File: config.mk
export PLATFORM = ihp-sg13g2
export DESIGN_NAME = decode_exec_latch
export DESIGN_NICKNAME = d
export VERILOG_FILES = /design/src/rtl/pipe_pkg.sv /design/src/rtl/operand_fwd_mux.sv /design/src/rtl/decode_exec_latch.sv
export SDC_FILE = /design/constraint.sdc
export NUM_CORES = 1
export LEC_CHECK = 0
export BUFFER_PORTS_ARGS = -buffer_cell sg13g2_buf_2
export CORE_ASPECT_RATIO = 1.5
export CORE_MARGIN = 20
export CORE_UTILIZATION = 50
export CTS_CLUSTER_SIZE = 8
export DETAILED_ROUTE_END_ITERATION = 10
export HOLD_SLACK_MARGIN = 0.12
export PLACE_DENSITY_LB_ADDON = 0.3
export SLEW_MARGIN = 20
export SYNTH_ARGS = -nofsm -noshare
export SYNTH_HDL_FRONTEND = slang
export SYNTH_SLANG_ARGS = --single-unit
export TNS_END_PERCENT = 10
File: constraint.sdc
create_clock -name clk -period 1.8 [get_ports clk]
set_input_delay 0.27 -clock clk [delete_from_list [all_inputs] [get_ports clk]]
set_output_delay 0.27 -clock clk [all_outputs]
set_load 0.005 [all_outputs]
File: src/rtl/pipe_pkg.sv
// Shared types for the decode/execute boundary: forwarding selects and the
// E-stage control bundle.
package pipe_pkg;

    typedef enum logic [1:0] {
        FWD_RF  = 2'b00,
        FWD_EX  = 2'b01,
        FWD_MEM = 2'b10
    } fwd_sel_e;

    localparam int         CTRL_AOPW = 5;
    localparam int         NUM_OPS   = 2;
    localparam logic [5:0] REG_ZERO  = 6'd0;

    typedef struct packed {
        logic                 regwrite;
        logic                 memread;
        logic                 memwrite;
        logic [CTRL_AOPW-1:0] aluop;
        logic [5:0]           rd;
    } ctrl_t;

endpackage

File: src/rtl/operand_fwd_mux.sv
// One decode-stage operand: picks register file, E result or M result.
module operand_fwd_mux
    import pipe_pkg::*;
#(
    parameter int XLEN = 32
) (
    input  logic [1:0]      sel,
    input  logic [XLEN-1:0] rf,
    input  logic [XLEN-1:0] ex,
    input  logic [XLEN-1:0] mem,
    output logic [XLEN-1:0] op
);

    always_comb begin
        op = rf;
        case (sel)
            FWD_EX:  op = ex;
            FWD_MEM: op = mem;
            default: op = rf;   // 2'b11 is illegal, falls back to the RF value
        endcase
    end

endmodule

File: src/rtl/decode_exec_latch.sv
// D->E pipeline register with operand forwarding, load-use/flush bubbles,
// execute-busy hold and a saturating bubble counter.
module decode_exec_latch
    import pipe_pkg::*;
#(
    parameter int XLEN = 32,
    parameter int AOPW = 5,
    parameter int CNTW = 32
) (
    input  logic            clk,
    input  logic            rstn,
    input  logic            validD,
    input  logic [XLEN-1:0] pcD,
    input  logic [XLEN-1:0] immD,
    input  logic [AOPW-1:0] aluopD,
    input  logic [5:0]      rdD,
    input  logic            regwriteD,
    input  logic            memreadD,
    input  logic            memwriteD,
    input  logic [XLEN-1:0] rf0D,
    input  logic [XLEN-1:0] rf1D,
    input  logic [1:0]      forward0,
    input  logic [1:0]      forward1,
    input  logic            lwstall,
    input  logic [XLEN-1:0] resultE,
    input  logic [XLEN-1:0] resultM,
    input  logic            flushE,
    input  logic            holdE,
    output logic            validE,
    output logic [XLEN-1:0] pcE,
    output logic [XLEN-1:0] immE,
    output logic [AOPW-1:0] aluopE,
    output logic [5:0]      rdE,
    output logic            regwriteE,
    output logic            memreadE,
    output logic            memwriteE,
    output logic [XLEN-1:0] op0E,
    output logic [XLEN-1:0] op1E,
    output logic            stallD,
    output logic [CNTW-1:0] bubble_cnt
);

    if (AOPW != CTRL_AOPW) begin : g_bad_aopw
        $error("AOPW must match pipe_pkg::CTRL_AOPW");
    end

    logic [NUM_OPS-1:0][1:0]      fwd_sel;
    logic [NUM_OPS-1:0][XLEN-1:0] rf_d;
    logic [NUM_OPS-1:0][XLEN-1:0] op_d;

    assign fwd_sel = {forward1, forward0};
    assign rf_d    = {rf1D, rf0D};

    for (genvar i = 0; i < NUM_OPS; i++) begin : g_fwd
        operand_fwd_mux #(.XLEN(XLEN)) u_mux (
            .sel (fwd_sel[i]),
            .rf  (rf_d[i]),
            .ex  (resultE),
            .mem (resultM),
            .op  (op_d[i])
        );
    end

    logic  ldst, bubble;
    ctrl_t ctrl_d, ctrlE;

    // A stall on an empty decode slot is meaningless, so it is masked here.
    assign ldst   = lwstall & validD;
    assign bubble = ~holdE & (flushE | ldst);
    assign stallD = rstn & (holdE | (ldst & ~flushE));

    always_comb begin
        ctrl_d          = '0;
        ctrl_d.regwrite = regwriteD & validD;
        ctrl_d.memread  = memreadD & validD;
        ctrl_d.memwrite = memwriteD & validD;
        ctrl_d.aluop    = aluopD;
        ctrl_d.rd       = rdD;
    end

    always_ff @(posedge clk or negedge rstn) begin
        if (!rstn) begin
            validE     <= 1'b0;
            ctrlE      <= '0;
            pcE        <= '0;
            immE       <= '0;
            op0E       <= '0;
            op1E       <= '0;
            bubble_cnt <= '0;
        end else if (!holdE) begin
            if (bubble) begin
                // Data fields are left as-is; rd is zeroed so the hazard unit never matches it.
                validE         <= 1'b0;
                ctrlE.regwrite <= 1'b0;
                ctrlE.memread  <= 1'b0;
                ctrlE.memwrite <= 1'b0;
                ctrlE.rd       <= REG_ZERO;
                if (bubble_cnt != '1)
                    bubble_cnt <= bubble_cnt + CNTW'(1);
            end else begin
                validE <= validD;
                ctrlE  <= ctrl_d;
                pcE    <= pcD;
                immE   <= immD;
                op0E   <= op_d[0];
                op1E   <= op_d[1];
            end
        end
    end

    assign aluopE    = ctrlE.aluop;
    assign rdE       = ctrlE.rd;
    assign regwriteE = ctrlE.regwrite;
    assign memreadE  = ctrlE.memread;
    assign memwriteE = ctrlE.memwrite;

    a_fwd_legal: assert property (@(posedge clk) disable iff (!rstn)
        (forward0 != 2'b11) && (forward1 != 2'b11));

endmodule

==> results of run 1 <==
==> flip-flops by register name, indices dropped and copies added, names as in the netlist <==
| signal | count |
|---|---|
| pcE | 32 |
| regwriteE | 1 |
| immE | 32 |
| memwriteE | 1 |
| validE | 1 |
| bubble_cnt | 32 |
| aluopE | 5 |
| op0E | 32 |
| memreadE | 1 |
| rdE | 6 |
| op1E | 32 |
==> per-layer routing <==
layer	share of wire, %	track usage, %
Metal3	47	21.6
Metal5	0.45	0.110
Metal2	48	30.4
Metal4	4.8	1.01
==> kinds of logic after synthesis <==
kind of cell	Yosys count	synth area share, %
AND/OR/NAND/NOR	344	18.1
flip-flops	175	52.8
AO/OA/AOI/OAI	149	8.45
multiplexers	133	14.9
buffers and inverters	86	3.85
XOR/XNOR	21	1.88
==> cells in the mapped netlist <==
cell | n | share of area, %
a21o_1 | 1 | 0.078
a21oi_1 | 10 | 0.56
a22oi_1 | 9 | 0.60
and2_1 | 4 | 0.22
and3_1 | 1 | 0.078
and4_1 | 3 | 0.27
buf_1 | 60 | 2.7
buf_2 | 8 | 0.45
buf_4 | 2 | 0.18
dfrbpq_1 | 175 | 53
inv_1 | 16 | 0.54
mux2_1 | 133 | 15
nand2_1 | 140 | 6.3
nand2b_1 | 66 | 3.7
nand2b_2 | 1 | 0.089
nand3_1 | 71 | 4.0
nand4_1 | 12 | 0.80
nor2_1 | 17 | 0.76
nor2b_1 | 6 | 0.34
nor3_1 | 8 | 0.45
nor4_1 | 7 | 0.47
nor4_2 | 2 | 0.27
o21ai_1 | 129 | 7.2
or2_1 | 2 | 0.11
or4_1 | 4 | 0.36
xnor2_1 | 13 | 1.2
xor2_1 | 8 | 0.72
==> worst paths after layout <==
check                                       to  cells past startpoint  slack (ns)
worst max register to register  bubble_cnt[25]                      5        0.21
worst max-delay path            bubble_cnt[25]                      5        0.21
min in group asynchronous             op0E[30]                      2        0.29
worst min register to register         op0E[6]                      2        0.28
worst min-delay path                   pcE[23]                      2        0.16
max in group asynchronous              pcE[23]                      4        0.95
==> final cells by class <==
class,count,area (um^2)
Clock buffer,49,1500
Timing Repair Buffer,599,5860
Sequential cell,175,8570
Multi-Input combinational cell,647,7030
Inverter,16,87.1
Fill cell,1300,8510
Clock inverter,15,81.6
==> metrics by stage <==
step	util (%)	hold WS, ns	std cells	instance area, um^2
after floorplan	-	0.270	908	16200
after global placement	64.1	0.270	1359	20300
after detailed placement	64.1	0.275	1359	20300
after CTS	73.1	0.124	1500	23100
after global routing	73.1	0.138	1501	23100
final	73.1	0.158	1501	23100
==> worst reg2reg max path: stages, from the launching register on <==
cell and delay, ns:
dfrbpq_1 0.21, nand4_1 0.32, or4_1 0.33, nor4_2 0.26, nand4_1 0.21, xnor2_1 0.13
==> cells in the final DEF (no fill, tap or decap) <==
cell type      Yosys  final
buf_4              2      3
nor2b_1            6      6
a21o_1             1      1
and3_1             1      1
buf_8              0     36
buf_16             0     16
nand3_1           71     71
nor3_1             8      8
nand2b_1          66     66
nand2_1          140    140
mux2_1           133    133
nor4_1             7      7
or4_1              4      4
buf_1             60    109
dlygate4sd3_1      0     78
nand4_1           12     12
dfrbpq_1         175    175
nor4_2             2      2
xnor2_1           13     13
buf_2              8    406
xor2_1             8      8
and2_1             4      4
inv_1             16     31
or2_1              2      2
a22oi_1            9      9
nand2b_2           1      1
a21oi_1           10     10
and4_1             3      3
o21ai_1          129    129
nor2_1            17     17
==> repair_timing <==
action / in CTS / in global routing
setup buffers: 0 / 0
hold endpoints to repair: 77 / 1
hold buffers: 77 / 1
==> report_power, final <==
group	internal, mW	switching [mW]	total [mW]
combinational	0.930	0.807	1.74
sequential	5.99	0.295	6.29
clock	2.66	1.31	3.97
total	9.58	2.41	12.0
==> run summary, run 1 <==
Run status = finished with violations
Failing checks = max-fanout violations
Final Power = 12.0 mW
CP Launch Type = flop
Vias per cell = 5.99
Net Count, Synth = 1124
DRT Metal2 WL = 23800 um
I/O Buffers = 391
Initial core utilization = 51.3%
HPWL after detailed placement = 34500 um
Final hold violations = 0
Family with the most delay on the worst path = simple AND/OR/NAND/NOR gates
H-tree Lvls = 5
Initial antenna violation count = 0
Post_cts resized = 0
CTS tree = built
Fin nets = 1704
Syn Area/Cell = 17.9 um^2
Count of different cell masters after synthesis = 27
Setup_tns = 0 ns
Hold wc startpoint = pcD[23]
Pwr/cell area = 518 nW/um^2
CP dominant cell by count = nand4_1
WL Metal3 = 23200 um
Ant. Diodes = 0
CTS Sinks = 175
WS Path Type = flop to flop
Share of layout cells above drive strength 1 = 30.9%
Routed wire per std cell = 33.0 um
Worst path bufs/invs = 0
Core Box Area = 31600 um^2
CTS clk-pin slew, worst paths = 0.03 ns
CP Data Required Time = 2.04 ns
Crit end category = flop
GRT overflow = 0
CTS Buffer Depth = 3
Max Cap Viol = 0
Final ANT Viol Nets = 0
Slowest CP cell = or4_1
Initial DRC Count = 527
Chip width = 187 um
# rows = 57
Drc violations = 0
Crit path setup slack, layout = 0.211 ns
Setup violations, final = 0
Mapped Cells = 908
Area of the mapped netlist = 16200 um^2
Max-slew headroom = 83.5%
Via Count = 8986
RSZ-0062 raised after global routing = no
Worst-path fanout max = 6
Crit Reg-Reg Startpoint = bubble_cnt[20]
Setup Skew = 0.00526 ns
Arrival @ worst endpoint = 1.83 ns
Slew @ Worst Pin = 0.414 ns
Leak = 753 nW
Crit path from = bubble_cnt[20]
N_taps = 0
Dpl ws = 0.203 ns
Die H = 261 um
Router iterations before antenna repair = 4
VDD IR max = 0.00494 V
Cell Chain, Critical Path = nand4_1 -> or4_1 -> nor4_2 -> nand4_1 -> xnor2_1
First-pass GRT wire length = 71200 um
Post-route minimum period = 1.59 ns
Metal4 WL = 2390 um
Latest clock arrival within the worst-skew pair = 0.37 ns
Vias in the first global route = 9020
Max-fanout violation count = 1
Root Driver = buf_8
CTS buffer count = 49
Fin crit share = 88.3%
Largest net degree at the start of global routing = 17
Die area = 48800 um^2
#FFs+latches synth = 175
Slowest stage delay, CP = 0.33 ns
Fmax achieved = 629 MHz
Ports = 392
Post-Route WL = 49600 um
Hold Crit Class = input pin to flop
Final Slew Violations = 0
Synth-to-layout area growth = 42.6%
Synthesis Warnings = 1
Register area share after synthesis = 52.8%
Final GP Congestion = 0.624
GR Util All Layers = 13.1%
Power figures use the tool's default switching activity.
==> run 2, diff against run 1 <==
- BUFFER_PORTS_ARGS: -buffer_cell sg13g2_buf_2 -> default
- CORE_UTILIZATION: 50 -> 62
- DONT_BUFFER_PORTS: default -> 1
==> run 2 against run 1 <==
Effect of this change: largest cell class unchanged; critical endpoint is now bubble_cnt[15]; combinational power decreased by 47%; the flow still finishes with violations (max-fanout violations); via count is 12% lower; highest routed layer unchanged; fmax shrank 0.52%.
==> run summary, run 2 (synthesis gave the netlist of run 1 again) <==
Final Slew Violations = 0
NetSw = 2.24 mW
Chip width = 172 um
Initial core utilization = 64.0%
Initial antenna violation count = 0
DRT Metal2 WL = 21500 um
Post-Route WL = 46800 um
CTS Buffer Depth = 3
Share of layout cells above drive strength 1 = 6.20%
Initial DRC Count = 692
CTS tree = built
Fmax achieved = 626 MHz
Placed Area = 16100 um^2
Commonest non-fill, non-tap cell in the layout = dfrbpq_1
Failing checks = max-fanout violations
Setup bufs post-CTS = 0
Leak = 553 nW
Worst-path fanout max = 6
Latest clock arrival within the worst-skew pair = 0.37 ns
Setup Skew = 0.00931 ns
Hold Slack = 0.0451 ns
Hold Crit Class = input pin to async pin
Final instance area = 19400 um^2
WL Metal3 = 22100 um
N_taps = 0
Vias in the first global route = 7391
Register Area = 8570 um^2
Run status = finished with violations
CP Data Required Time = 2.04 ns
Die area = 41000 um^2
CP Launch Type = flop
Hold Buf Count CTS = 98
Fin crit share = 88.7%
Max-slew headroom = 82.4%
Via Count = 7930
GR Util All Layers = 14.5%
Reg power frac = 56.5%
Drc violations = 0
Pwr/cell area = 588 nW/um^2
Setup violations, final = 0
Largest net degree at the start of global routing = 168
Final Core Density = 76.5%
RSZ-0062 raised after global routing = no
Combinational power share = 8.0%
Routed wire per std cell = 44.0 um
H-tree Lvls = 5
Slew @ Worst Pin = 0.440 ns
Post-route minimum period = 1.60 ns
I/O Buffers = 0
CTS clk-pin slew, worst paths = 0.03 ns
CTS buffer count = 49
HPWL after detailed placement = 29500 um
P_int = 9.17 mW
Core Box Area = 25400 um^2
GRT overflow = 0
Most frequent cells in the layout = 175 x dfrbpq_1, 140 x nand2_1, 133 x mux2_1
Ports = 392
Max-fanout violation count = 1
Setup_tns = 0 ns
Final GP Congestion = 0.676
Fin nets = 1267
Vias per cell = 7.45
Die H = 238 um
Arrival @ worst endpoint = 1.84 ns
Max Cap Viol = 0
WS Path Type = flop to flop
Filler cells = 928
Ant. Diodes = 0
Area occupied by multi-input gates = 7030 um^2
Clock share of power = 35.5%
Max Used Layer = Metal5
CTS Sinks = 175
Router iterations before antenna repair = 4
Metal4 WL = 3130 um
Crit end category = flop
Sw Share = 19.6%
First-pass GRT wire length = 64800 um
# rows = 51
VDD IR max = 0.00754 V
Synth-to-layout area growth = 19.5%
Setup slack, reg-to-reg = 0.20 ns
Root Driver = buf_8
Final hold violations = 0
Final ANT Viol Nets = 0
Post_cts resized = 0
## run 2: cell types whose count changed in the layout (fill, tap and decap cells not counted)
cell and delta:
buf_8 -2, buf_4 -2, dlygate4sd3_1 +21, buf_1 -60, buf_2 -394
## run 2: through the flow
step                setup WS [ns]  total power, mW  cells
floorplan                   0.514             6.85    908
global placement            0.320             7.06    885
CTS                         0.251             11.2   1047
detailed placement          0.239             7.13    885
finish                      0.203             11.4   1064
global route               0.0981             11.7   1064
## run 2: path summary, 6_finish.rpt
path	from	to	depth (start not counted)
max in group asynchronous	rstn	op0E[0]	2
hold reg to reg	op0E[30]	op0E[30]	2
hold / removal	rstn	op1E[26]	0
setup / recovery	bubble_cnt[3]	bubble_cnt[15]	6
min in group clk	forward0[0]	op0E[9]	2
setup reg to reg	bubble_cnt[3]	bubble_cnt[15]	6
## run 2: power groups by stage
stage | logic (mW) | registers, mW | clock network, mW
2_1_floorplan | 0.614 | 6.23 | 0
3_3_place_gp | 0.623 | 6.44 | 0
3_5_place_dp | 0.671 | 6.45 | 0
4_1_cts | 0.855 | 6.42 | 3.96
5_1_grt | 0.988 | 6.49 | 4.20
6_report | 0.918 | 6.44 | 4.05
## run 2: routing by layer
metal	up-vias	global-route usage [%]
Metal5	-	0
Metal1	3574	-
Metal3	418	23.5
Metal2	3924	34.2
Metal4	14	1.45
## run 2: final cells by class
| type | count | area share [%] |
|---|---|---|
| flip-flops and latches | 175 | 44.2 |
| multi-input cells | 647 | 36.3 |
| repair buffers | 162 | 10.9 |
| clock buffers | 49 | 7.75 |
| inverters | 16 | 0.449 |
| clock inverters | 15 | 0.421 |
## run 2: critical path, cell delays in order, from the launching register on
cell and delay (ns):
dfrbpq_1 0.24, nand4_1 0.25, or4_1 0.31, buf_1 0.14
nor3_1 0.24, nor2b_1 0.20, a21oi_1 0.08
